--- src/rtl/idu_inst_enc_ysyx_23060136_pkg.sv ---
// Shared constants for the RV32 instruction encoder: format indices, opcodes,
// immediate bounds and the immediate range helper used by IDU_INST_ENC_RANGE_CHECK_EN.
package idu_inst_enc_ysyx_23060136_pkg;

  localparam int FMT_R = 0;
  localparam int FMT_I = 1;
  localparam int FMT_S = 2;
  localparam int FMT_B = 3;
  localparam int FMT_U = 4;
  localparam int FMT_J = 5;
  localparam int FMT_W = 6;

  localparam logic [6:0] OPC_OP     = 7'b0110011;
  localparam logic [6:0] OPC_OP_IMM = 7'b0010011;
  localparam logic [6:0] OPC_STORE  = 7'b0100011;
  localparam logic [6:0] OPC_BRANCH = 7'b1100011;
  localparam logic [6:0] OPC_LUI    = 7'b0110111;
  localparam logic [6:0] OPC_JAL    = 7'b1101111;

  localparam logic signed [31:0] IMM12_MIN = -32'sd2048;
  localparam logic signed [31:0] IMM12_MAX = 32'sd2047;
  localparam logic signed [31:0] IMM13_MIN = -32'sd4096;
  localparam logic signed [31:0] IMM13_MAX = 32'sd4094;
  localparam logic signed [31:0] IMM21_MIN = -32'sd1048576;
  localparam logic signed [31:0] IMM21_MAX = 32'sd1048574;

  localparam int FIFO_DEPTH = 2;

  // Only meaningful for a one-hot fmt; R-type never carries an immediate.
  function automatic logic imm_out_of_range(input logic [FMT_W-1:0] fmt,
                                            input logic [31:0] imm);
    logic signed [31:0] simm;
    logic bad;
    simm = $signed(imm);
    bad  = 1'b0;
    if (fmt[FMT_I] || fmt[FMT_S])
      bad = (simm < IMM12_MIN) || (simm > IMM12_MAX);
    else if (fmt[FMT_B])
      bad = (simm < IMM13_MIN) || (simm > IMM13_MAX) || imm[0];
    else if (fmt[FMT_J])
      bad = (simm < IMM21_MIN) || (simm > IMM21_MAX) || imm[0];
    else if (fmt[FMT_U])
      bad = (imm[11:0] != 12'h000);
    return bad;
  endfunction

endpackage

--- src/rtl/idu_enc_fifo_ysyx_23060136.sv ---
// Two-entry in-order buffer holding {err, inst}; ready depends on registered occupancy only.
module idu_enc_fifo_ysyx_23060136
  import idu_inst_enc_ysyx_23060136_pkg::*;
(
  input  logic        clk,
  input  logic        rst_n,
  input  logic        push_valid,
  output logic        push_ready,
  input  logic [32:0] push_data,
  output logic        pop_valid,
  input  logic        pop_ready,
  output logic [32:0] pop_data
);

  logic [32:0] mem [FIFO_DEPTH];
  logic        wr_ptr;
  logic        rd_ptr;
  logic [1:0]  count;
  logic        push;
  logic        pop;

  assign push_ready = (count < 2'(FIFO_DEPTH));
  assign pop_valid  = (count != 2'd0);
  assign pop_data   = pop_valid ? mem[rd_ptr] : 33'h0;
  assign push       = push_valid && push_ready;
  assign pop        = pop_valid && pop_ready;

  always_ff @(posedge clk or negedge rst_n) begin
    if (!rst_n) begin
      mem[0] <= 33'h0;
      mem[1] <= 33'h0;
      wr_ptr <= 1'b0;
      rd_ptr <= 1'b0;
      count  <= 2'd0;
    end else begin
      if (push) begin
        mem[wr_ptr] <= push_data;
        wr_ptr      <= ~wr_ptr;
      end
      if (pop)
        rd_ptr <= ~rd_ptr;
      // Simultaneous push and pop leaves occupancy unchanged.
      case ({push, pop})
        2'b10:   count <= count + 2'd1;
        2'b01:   count <= count - 2'd1;
        default: count <= count;
      endcase
    end
  end

endmodule

--- src/rtl/idu_inst_enc_ysyx_23060136.sv ---
// RV32 instruction encoder with a 2-entry response buffer and saturating error counter.
// Define IDU_INST_ENC_RANGE_CHECK_EN to also flag immediates not representable in the format.
module idu_inst_enc_ysyx_23060136
  import idu_inst_enc_ysyx_23060136_pkg::*;
(
  input  logic        clk,
  input  logic        rst_n,
  input  logic        in_valid,
  output logic        in_ready,
  input  logic        op_R_type,
  input  logic        op_I_type,
  input  logic        op_S_type,
  input  logic        op_B_type,
  input  logic        op_U_type,
  input  logic        op_J_type,
  input  logic [6:0]  in_opcode,
  input  logic [4:0]  in_rd,
  input  logic [4:0]  in_rs1,
  input  logic [4:0]  in_rs2,
  input  logic [2:0]  in_funct3,
  input  logic [6:0]  in_funct7,
  input  logic [31:0] in_imm,
  output logic        out_valid,
  input  logic        out_ready,
  output logic [31:0] out_inst,
  output logic        out_err,
  output logic [7:0]  err_cnt,
  input  logic        err_clr
);

  logic [FMT_W-1:0] fmt;
  logic             fmt_onehot;
  logic             range_err;
  logic [31:0]      enc_inst;
  logic             enc_err;
  logic [32:0]      pop_data;

  assign fmt        = {op_J_type, op_U_type, op_B_type, op_S_type, op_I_type, op_R_type};
  assign fmt_onehot = (fmt != '0) && ((fmt & (fmt - 6'd1)) == '0);

`ifdef IDU_INST_ENC_RANGE_CHECK_EN
  assign range_err = fmt_onehot && imm_out_of_range(fmt, in_imm);
`else
  assign range_err = 1'b0;
`endif

  assign enc_err = !fmt_onehot || range_err;

  always_comb begin
    enc_inst = 32'h0;
    if (fmt_onehot) begin
      enc_inst[6:0] = in_opcode;
      if (fmt[FMT_R] || fmt[FMT_I] || fmt[FMT_U] || fmt[FMT_J])
        enc_inst[11:7] = in_rd;
      if (fmt[FMT_R] || fmt[FMT_I] || fmt[FMT_S] || fmt[FMT_B]) begin
        enc_inst[14:12] = in_funct3;
        enc_inst[19:15] = in_rs1;
      end
      if (fmt[FMT_R] || fmt[FMT_S] || fmt[FMT_B])
        enc_inst[24:20] = in_rs2;
      if (fmt[FMT_R])
        enc_inst[31:25] = in_funct7;
      if (fmt[FMT_I])
        enc_inst[31:20] = in_imm[11:0];
      if (fmt[FMT_S]) begin
        enc_inst[31:25] = in_imm[11:5];
        enc_inst[11:7]  = in_imm[4:0];
      end
      if (fmt[FMT_B]) begin
        enc_inst[31]    = in_imm[12];
        enc_inst[30:25] = in_imm[10:5];
        enc_inst[11:8]  = in_imm[4:1];
        enc_inst[7]     = in_imm[11];
      end
      if (fmt[FMT_U])
        enc_inst[31:12] = in_imm[31:12];
      if (fmt[FMT_J]) begin
        enc_inst[31]    = in_imm[20];
        enc_inst[30:21] = in_imm[10:1];
        enc_inst[20]    = in_imm[11];
        enc_inst[19:12] = in_imm[19:12];
      end
    end
  end

  idu_enc_fifo_ysyx_23060136 u_fifo (
    .clk        (clk),
    .rst_n      (rst_n),
    .push_valid (in_valid),
    .push_ready (in_ready),
    .push_data  ({enc_err, enc_inst}),
    .pop_valid  (out_valid),
    .pop_ready  (out_ready),
    .pop_data   (pop_data)
  );

  assign out_err  = pop_data[32];
  assign out_inst = pop_data[31:0];

  // Clear wins over a same-cycle erroneous pop.
  always_ff @(posedge clk or negedge rst_n) begin
    if (!rst_n)
      err_cnt <= 8'h0;
    else if (err_clr)
      err_cnt <= 8'h0;
    else if (out_valid && out_ready && out_err && (err_cnt != 8'hFF))
      err_cnt <= err_cnt + 8'd1;
  end

endmodule

--- config.mk ---
export PLATFORM = asap7
export DESIGN_NAME = idu_inst_enc_ysyx_23060136
export DESIGN_NICKNAME = d
export VERILOG_FILES = /design/src/rtl/idu_inst_enc_ysyx_23060136_pkg.sv /design/src/rtl/idu_enc_fifo_ysyx_23060136.sv /design/src/rtl/idu_inst_enc_ysyx_23060136.sv
export SDC_FILE = /design/constraint.sdc
export NUM_CORES = 1
export LEC_CHECK = 0
export ABC_CLOCK_PERIOD_IN_PS = 400
export BUFFER_PORTS_ARGS = -buffer_cell BUFx3_ASAP7_75t_R
export CORE_MARGIN = 3
export CORE_UTILIZATION = 51
export CORNER = WC
export DETAILED_ROUTE_END_ITERATION = 12
export GPL_TIMING_DRIVEN = 1
export PLACE_DENSITY_LB_ADDON = 0.05
export SLEW_MARGIN = 20
export SYNTH_ARGS = -nofsm -noshare
export SYNTH_HDL_FRONTEND = slang
export SYNTH_SLANG_ARGS = --single-unit
--- constraint.sdc ---
# times in ps, capacitances in fF
create_clock -name clk -period 400 [get_ports clk]
set_input_delay 80 -clock clk [delete_from_list [all_inputs] [get_ports clk]]
set_output_delay 80 -clock clk [all_outputs]
set_load 3 [all_outputs]
* After elaboration in Yosys (flattened, before gate mapping)
Cells that the tools add are included.
** Storage, ports and cells
- Output and inout port bits :: 43
- Word-level logic and storage cells :: 63
- Bits in latches :: 0
- Bits in writable memories :: 0
- ROM bits :: 0
- Memories kept :: 0
- Register bits after elaboration :: 78
- Input bits :: 75
** Operators by class
- Equality and inequality tests :: 3
- Reductions and logical operators :: 19
- Divide/modulo/power cells :: 0
- Bitwise logic cells :: 5
- Shifts and indexed selects :: 0
- Multipliers :: 0
- Add/subtract/negate cells :: 4
- Order comparisons :: 4
- Muxes and demuxes :: 22
** Operator list (number)
- 33-bit two-way mux :: 5
- 66-bit bitwise mux :: 1
- 20-bit two-way mux :: 2
- 33-bit demux with 1-bit select :: 1
- 32-bit two-way mux :: 1
- 8-bit two-way mux :: 3
- 7-bit two-way mux :: 3
- 5-bit two-way mux :: 4
- 12-bit two-way mux :: 1
- 8-bit by 1-bit adder with 8-bit output (second input constant) :: 1
- 8-bit inequality test (second input constant) :: 1
- 1-bit logical OR :: 7
- 6-bit AND :: 1
- 1-bit logical AND :: 6
- 6-bit logical NOT :: 1
- 2-bit nonzero test :: 3
- 6-bit nonzero test :: 1
- 6-bit by 1-bit subtractor with 6-bit output (second input constant) :: 1
- 2-bit greater-or-equal comparator (second input constant) :: 2
- 1-bit inverter with 2-bit output :: 2
- 2-bit one-hot mux with 2 select lines :: 1
- 2-bit by 1-bit adder with 2-bit output (second input constant) :: 1
- 2-bit by 1-bit == test with 1-bit output (second input constant) :: 1
- 2-bit == test (second input constant) :: 1
- 5 further kinds :: 6

* Depth between registers and ports, before layout
Gate-level depths: netlist of run 1.
- Depth in word-level cells :: 10
- Gate-level depth with buffers :: 8
- Depth with buffers taken out :: 5

* Cells and area by module
A second synthesis of run 1 with hierarchy kept.
** Second synthesis, totals
- Cell total of the unflattened synthesis :: 564
- Area total of the unflattened synthesis :: 75.422 um^2
** Modules (own cells, without submodules)
- idu_enc_fifo_ysyx_23060136 :: area an instance 53.436 um^2, cells an instance 376, times used 1, seq. area each 26.536 um^2
- idu_inst_enc_ysyx_23060136 :: area an instance 21.987 um^2, cells an instance 188, times used 1, seq. area each 3.033 um^2

* Worst setup path after synthesis of run 1
Ideal clock, no wire load.
- Kind :: register -> register
- Start :: reg u_fifo.count[1]
- End :: reg err_cnt[6]
- Path buffers :: 2
- Period minus slack after synthesis :: 435.5 ps
- Library setup time :: 10.6 ps
- Data required time :: 389.4 ps
- Data arrival time :: 425.0 ps
- Cell stages (with the launch flop) :: 8
- Path slack :: -35.5 ps
- Cells stage by stage :: DFFASRHQNx1 NAND2x2 OA211x2 BUFx6f NAND3x2 OR3x1 OA211x2 BUFx6f
** Between the ends
- Cells in the longest elaborated chain, start to end :: 5
- Elaborated cells between the ends (all ways) :: 6
- Classes of those cells :: 1 x mux; 5 x reduce/logical
** RTL lines
- start: declaration :: RTL line idu_enc_fifo_ysyx_23060136.sv:18 : logic [1:0] count;
- start signal: assignment :: RTL line idu_enc_fifo_ysyx_23060136.sv:44 : 2'b10: count <= count + 2'd1;
- start signal: assignment :: RTL line idu_enc_fifo_ysyx_23060136.sv:45 : 2'b01: count <= count - 2'd1;
- start signal: assignment :: RTL line idu_enc_fifo_ysyx_23060136.sv:46 : default: count <= count;
- 2-bit nonzero test :: RTL line idu_enc_fifo_ysyx_23060136.sv:23 : assign pop_valid = (count != 2'd0);
- 33-bit two-way mux :: RTL line idu_enc_fifo_ysyx_23060136.sv:24 : assign pop_data = pop_valid ? mem[rd_ptr] : 33'h0;
- net out_err :: RTL line idu_inst_enc_ysyx_23060136.sv:26 : output logic out_err,
- 1-bit logical AND (2 in a row) :: RTL line idu_inst_enc_ysyx_23060136.sv:106 : else if (out_valid && out_ready && out_err && (err_cnt != 8'hFF))
- 2-bit nonzero test (no source line)
- end signal: assignment :: RTL line idu_inst_enc_ysyx_23060136.sv:107 : err_cnt <= err_cnt + 8'd1;
- end: declaration :: RTL line idu_inst_enc_ysyx_23060136.sv:27 : output logic [7:0] err_cnt,
The timed path passes the listed nets, and every way through them passes these cells.
A chain may end at the register's enable or synchronous reset.

* Worst setup path after layout of run 1
- Start :: reg u_fifo.rd_ptr
- End :: out out_inst[15]
** Between the ends
- Cells in the longest elaborated chain, start to end :: 5
** RTL lines
- start: declaration :: RTL line idu_enc_fifo_ysyx_23060136.sv:17 : logic rd_ptr;
- start signal: assignment :: RTL line idu_enc_fifo_ysyx_23060136.sv:41 : rd_ptr <= ~rd_ptr;
- 1-bit inverter with 2-bit output (implied by the code) :: RTL line idu_enc_fifo_ysyx_23060136.sv:24
- 33-bit two-way mux (implied by the code) (3 in a row) :: RTL line idu_enc_fifo_ysyx_23060136.sv:24
- 33-bit two-way mux :: RTL line idu_enc_fifo_ysyx_23060136.sv:24
- end: declaration :: RTL line idu_inst_enc_ysyx_23060136.sv:25 : output logic [31:0] out_inst,
Every way passes these cells. The select of a mux whose other input is x is not followed.

==> results by group, run 1 <==
Run status
  • Status: finished with violations
  • Failing checks: setup timing

Detailed routing
  • Initial DRC count: 160
  • Antenna viol nets, final: 0
  • Pre-antenna DRT Iters: 4
  • Remaining DRCs: 0
  • Via Count: roughly 5,400
  • Drt via density: 6.80
  • Routed WL: around 1800 um
  • Routed wire per std cell: ~2.2 um

Critical path
  • Worst path most repeated cell: BUFx6f
  • Worst path bufs/invs: 3
  • Arr. time, crit path: approximately 370 ps
  • WS Path Type: reg -> out
  • CP Launch Type: flip-flop
  • Max incr delay on CP: slightly above 100 ps
  • Critical Path Sink Type: primary output
  • CP max stage cell: DFFASRHQNx1
  • Critical path data required time: around 320 ps
  • CP top delay family: buffers and inverters
  • Worst path cell trace: BUFx6f > BUFx6f > OA211x2 > BUFx3
  • CP Max Fanout: 19

Clock network
  • CTS tree: done
  • CTS Buf Count: 9
  • Number of H-tree levels: 3
  • Clock Latency Late Sink: approximately 93 ps
  • Clk buf depth: 2
  • Clock Sinks: slightly below 80
  • Clock Tree Root: BUFx4
  • Clk slew on worst S/H paths: 36 ps

Synth
  • Synth area leaders: DFFASRHQNx1 40%, NAND2x1 9.7%, OAI22x1 9.4%
  • Syn_area_per_cell: 0.143 um^2
  • Netlist Area Pre-Place: 74.3 um^2
  • Cells after synthesis: 519
  • Yosys cell types: 38
  • Simple logic cell fraction of the synthesized area: 18.8%
  • Synth area leader: DFFASRHQNx1
  • Synth Register Bits: 78
  • Register area share after synthesis: 39.8%
  • Largest family of logic cells by synthesized area: compound AO/OA/AOI/OAI gates
  • Adder-Cell Fraction of Synth Area: 0%
  • Compound-gate portion of the synthesized area: 27.6%
  • Top cell type's share of synthesized area: approximately 40%
  • Synth warn: 1
  • Post-synthesis xor/xnor area fraction: approximately 1.3%

Timing
  • Fmax: 2210 MHz
  • Setup tns final: -1712 ps
  • Max-slew violations: 0
  • PnR worst setup slack: -52.1 ps
  • Worst-margin pin slew: 130 ps
  • Fin crit period: ~450 ps
  • Max_slew headroom: 59.5%
  • Tcrit/Tclk final: 113%
  • Hold Vio Cnt, Final: 0
  • Post-Route Skew: between 5 and 6 ps
  • Unrepaired setup endpoints after global routing: yes
  • Final setup fails: 41

Place
  • DPL Wire Length: 1390 um
  • Post-DP Area: between 80 and 90 um^2
  • Routability cong.: 0.537
  • IO Port Bufs: around 120
  • Pre-CTS setup slack: -2.96 ps

Cells and area
  • Share of cells above drive strength 1: 37.5%
  • Most frequent cells in the layout: 95 x BUFx3, 81 x NAND2x1, 78 x DFFASRHQNx1, 78 x TIEHIx1, 57 x INVx1
  • Final-stage net count: 782
  • Commonest non-fill, non-tap cell in the layout: BUFx3
  • # fillers: between 700 and 800
  • Post-route design area: 93.9 um^2
  • Area Overhead vs Synth: 26.4%
  • Reg area: 29.6 um^2
  • Multi-input logic area: 35.7 um^2
  • Antenna cell count: 0

Floorplan
  • Starting Density: 53.1%
  • Die Y: about 18 um
  • Ports: ~120
  • Die Wd: 18.1 um
  • Die ar.: 326 um^2
  • Core area: 140 um^2
  • Row count: 43

Power and ir drop
  • Pwr dens: 9480 nW/um^2
  • Leak pwr: 1060 nW
  • Maximum VDD drop: 4.22 mV

Global route
  • Vias in the first global route: 5,086
  • Overflow after GRT: 0
  • Largest net degree at the start of global routing: 35
  • First-pass GRT wire length: between 2000 and 3000 um
  • Gr usage total: 6.54%

Min path
  • Hold crit path type: in -> async

Job
  • Max-cap viol count: 0
## routing by layer
layer,track usage [%],wire length [um],up-vias
M1,-,-,2068
M2,12.3,582,2935
M3,12.1,795,356
M4,5.04,295,66
M5,3.02,114,0
M6,0,0,0
M7,0,0,-
## synth_stat cells, drive strengths merged
cell type,n
TIEHI,1
DFFASRHQN,78
AND3,15
XNOR2,3
NOR2,25
NAND2,84
AND4,4
OR2,3
OA22,1
OA222,1
NAND3,1
AND2,6
AND5,1
AOI21,2
OA21,4
OR3,6
XOR2,3
AO31,13
AO21,19
AO221,7
AO22,9
OAI22,48
OA211,35
OR4,7
OAI21,3
INV,57
AO32,10
BUF,73
## worst paths after layout
| path | startpoint | end | slack, ps | depth (start not counted) |
|---|---|---|---|---|
| max | u_fifo.rd_ptr | out_inst[15] | -52 | 4 |
| min | rst_n | u_fifo.mem[39] | 13 | 2 |
| max reg2reg | u_fifo.rd_ptr | err_cnt[3] | -22 | 8 |
| min reg2reg | u_fifo.mem[0] | u_fifo.mem[0] | 82 | 1 |
| max in group asynchronous | rst_n | u_fifo.mem[41] | 255 | 3 |
| min in group clk | in_opcode[3] | u_fifo.mem[3] | 14 | 3 |
## where the power goes
group	switching [mW]	internal (mW)	total, mW
sequential	0.0286	0.174	0.203
clock	0.0636	0.0658	0.129
combinational	0.268	0.289	0.558
## per-stage QoR
step	cells	total power [mW]	util, %	hold slack (ps)
6_report	798	0.890	67.2	12.9
5_1_grt	798	0.927	67.2	7.60
4_1_cts	795	0.885	66.5	12.4
3_5_place_dp	767	0.667	62.6	82.5
3_3_place_gp	767	0.664	62.6	81.7
2_1_floorplan	596	0.579	-	51.8
## logic make-up (layout without fill, tap and decap cells)
kind of cell / count (synthesis) / after routing
other: 1 / 78
AND/OR/NAND/NOR: 152 / 152
buffers and inverters: 130 / 246
flip-flops: 78 / 78
XOR/XNOR: 6 / 6
AO/OA/AOI/OAI: 152 / 152
## worst reg2reg max path: cells and delay by family (launching register included)
family          cells  stage delay (ps)
compound gates      1               50
xor+xnor            1               34
buf+inv             3              108
flops               1              103
simple gates        3               99
## state kept, by name, indices dropped and copies added (netlist names)
signal,cells
u_fifo.count,2
err_cnt,8
u_fifo.wr_ptr,1
u_fifo.rd_ptr,1
u_fifo.mem,66
## cell type report
class	count	share of cell area, %
inverters	57	2.65
tie cells	78	3.63
flip-flops and latches	78	31.5
clock inverters	3	0.279
repair buffers	173	19.4
multi-input cells	310	38.1
well taps	86	2.67
clock buffers	13	1.82
## timing repair
| action | CTS | global route |
|---|---|---|
| hold buffers | 2 | 0 |
| cloned | 4 | 0 |
| setup endpoints to repair | 34 | 84 |
| resized for setup | 62 | 16 |
| setup buffers | 6 | 5 |
| pin swaps | 17 | 3 |
| endpoints found under the hold margin | 24 | 0 |
Power figures use the tool's default switching activity.
==> run 2, diff against run 1 <==
ABC_CLOCK_PERIOD_IN_PS = 488   (was 400)
CAP_MARGIN = 5   (was not set)
CORE_UTILIZATION = 56   (was 51)
PLACE_DENSITY_LB_ADDON = 0.15   (was 0.05)
clock period = 488 ps   (was 400 ps; I/O delays follow)
==> run 2 against run 1 <==
The run now ends clean. Sequential share of layout area is 2.0 points higher. Cell area is 5.8% lower. Sequential cell count stayed put. Combinational power is 28% lower. Hold slack worse by 4.3 ps. Clock skew is 0.66 ps higher. Final cell count is 5.1% lower. Non-clock buffer count is 35 lower. Setup slack better by 68 ps. Count of clock-buffer cells in the layout stayed put. Die area is 6.0% lower. Largest power group unchanged.
==> results by group, run 2 (synthesized netlist as in run 1, its figures left out) <==
Floorplan
  • Die Wd: 17.5 um
  • Ports: 118
  • Row count: between 40 and 50
  • Die Y: 17.5 um
  • Core area: 127 um^2
  • Starting Density: 58.6%
  • Die ar.: between 300 and 400 um^2

Timing
  • Max-slew violations: 0
  • Unrepaired setup endpoints after global routing: yes
  • Hold Vio Cnt, Final: 0
  • Fmax: 2120 MHz
  • Tcrit/Tclk final: 96.7%
  • Max_slew headroom: roughly 38%
  • Fin crit period: 472 ps
  • Post-Route Skew: 5.89 ps
  • Final setup fails: 0
  • Worst-margin pin slew: 200 ps

Power and ir drop
  • Maximum VDD drop: 2.89 mV
  • Pwr dens: 7380 nW/um^2
  • Leak pwr: roughly 940 nW

Critical path
  • CP Max Fanout: 17
  • Critical Path Sink Type: primary output
  • WS Path Type: reg -> out
  • Max incr delay on CP: 97 ps
  • Arr. time, crit path: ~370 ps
  • CP Launch Type: flip-flop
  • CP max stage cell: DFFASRHQNx1
  • Worst path cell trace: BUFx6f > BUFx12f > NAND2x1 > OA211x2 > BUFx3
  • Worst path bufs/invs: 3
  • CP top delay family: buffers and inverters
  • Critical path data required time: between 300 and 400 ps

Clock network
  • Clock Sinks: 78
  • Clk buf depth: 2
  • Clk slew on worst S/H paths: 34 ps
  • Clock Latency Late Sink: 92 ps
  • # hold bufs at CTS: 0
  • Number of H-tree levels: 3
  • CTS tree: done
  • Clock Tree Root: BUFx4
  • CTS Buf Count: 9

Cells and area
  • Biggest register: u_fifo.mem
  • Commonest non-fill, non-tap cell in the layout: BUFx3
  • Top Registers: u_fifo.mem: 66 flops, err_cnt: 8 flops, u_fifo.count: 2 flops
  • Post-route design area: approximately 88 um^2
  • Antenna cell count: 0
  • Fin cells: 757
  • Share of cells above drive strength 1: 33.8%
  • Number of flip-flops in the largest register: 66
  • Final-stage net count: 747
  • Area Overhead vs Synth: 19.1%
  • Most frequent cells in the layout: 105 x BUFx3, 82 x NAND2x1, 78 x DFFASRHQNx1, 78 x TIEHIx1, 57 x INVx1

Min path
  • Hold crit path type: in -> async

Detailed routing
  • Via Count: ~5,300
  • Drt via density: around 7
  • Routed wire per std cell: 2.30 um
  • Antenna viol nets, final: 0
  • Initial DRC count: slightly below 200
  • Routed WL: 1740 um
  • Remaining DRCs: 0
  • Pre-antenna DRT Iters: 4

Global route
  • First-pass GRT wire length: ~2700 um
  • Vias in the first global route: 4,989
  • Overflow after GRT: 0
  • Largest net degree at the start of global routing: 57
  • Gr usage total: between 6 and 7%

Place
  • DPL Wire Length: 1330 um
  • Post-DP Area: 85.1 um^2
  • Routability cong.: 0.538
  • IO Port Bufs: 117
  • Inst Count DP: approximately 740

Run status
  • Status: complete, no violations

Job
  • Max-cap viol count: 0
## run 2: cell count changes in the layout (fill, tap and decap cells not counted), sizes merged
cell,change
BUF,-35
INV,-2
## run 2: worst paths after layout
kind | start | end | slack, ps | cells past startpoint
max | u_fifo.rd_ptr | out_inst[2] | 16 | 5
min | rst_n | u_fifo.mem[38] | 9 | 1
max reg2reg | u_fifo.count[1] | u_fifo.mem[17] | 61 | 6
min reg2reg | u_fifo.mem[24] | u_fifo.mem[24] | 83 | 1
max in group asynchronous | rst_n | u_fifo.mem[31] | 333 | 2
min in group clk | err_clr | err_cnt[7] | 15 | 2
## run 2: power breakdown
part	internal [mW]	total [mW]	switching, mW
Clock	0.0368	0.0836	0.0468
Sequential	0.143	0.167	0.0242
Combinational	0.194	0.402	0.207
## run 2: what timing repair did
action / CTS / global route
pin swaps: 1 / 2
endpoints found under the setup margin: 33 / 32
resized for setup: 11 / 20
setup buffers: 4 / 2
cloned: 2 / 0
## run 2: cell type report
class	instances	area, um^2
Timing Repair Buffer	138	13.8
Sequential cell	78	29.6
Fill cell	674	38.3
Multi-Input combinational cell	310	35.4
Tap cell	82	2.39
Tie cell	78	3.41
Clock buffer	13	1.31
Clock inverter	1	0.0875
Inverter	57	2.49
## run 2: routing by layer
| layer | global-route usage, % | wire length [um] | vias to the layer above |
|---|---|---|---|
| M2 | 13.0 | 542 | 2876 |
| M4 | 5.50 | 324 | 72 |
| M3 | 12.6 | 770 | 378 |
| M7 | 0 | 0 | - |
| M5 | 2.74 | 104 | 0 |
| M1 | - | - | 1996 |
| M6 | 0 | 0 | 0 |
## run 2: metrics by stage
step | power, mW | util (%) | hold slack [ps] | setup WS (ps) | setup TNS [ps]
CTS | 0.634 | 68.9 | 5.68 | 3.25 | 0
floorplan | 0.472 | - | 69.4 | 52.5 | 0
detailed placement | 0.535 | 67.1 | 82.8 | 42.5 | 0
global route | 0.682 | 69.8 | 2.62 | -1.23 | -1.92
global placement | 0.531 | 67.1 | 82.5 | 48.9 | 0
finish | 0.653 | 69.8 | 8.52 | 16.1 | 0
## run 2: worst register-to-register path, stage delays in order, from the launching register on
cell and delay, ps:
DFFASRHQNx1 112, BUFx2 55, NAND2x1 38, NOR2x1 32, BUFx6f 61, NAND2x1 94
OAI22x1 26
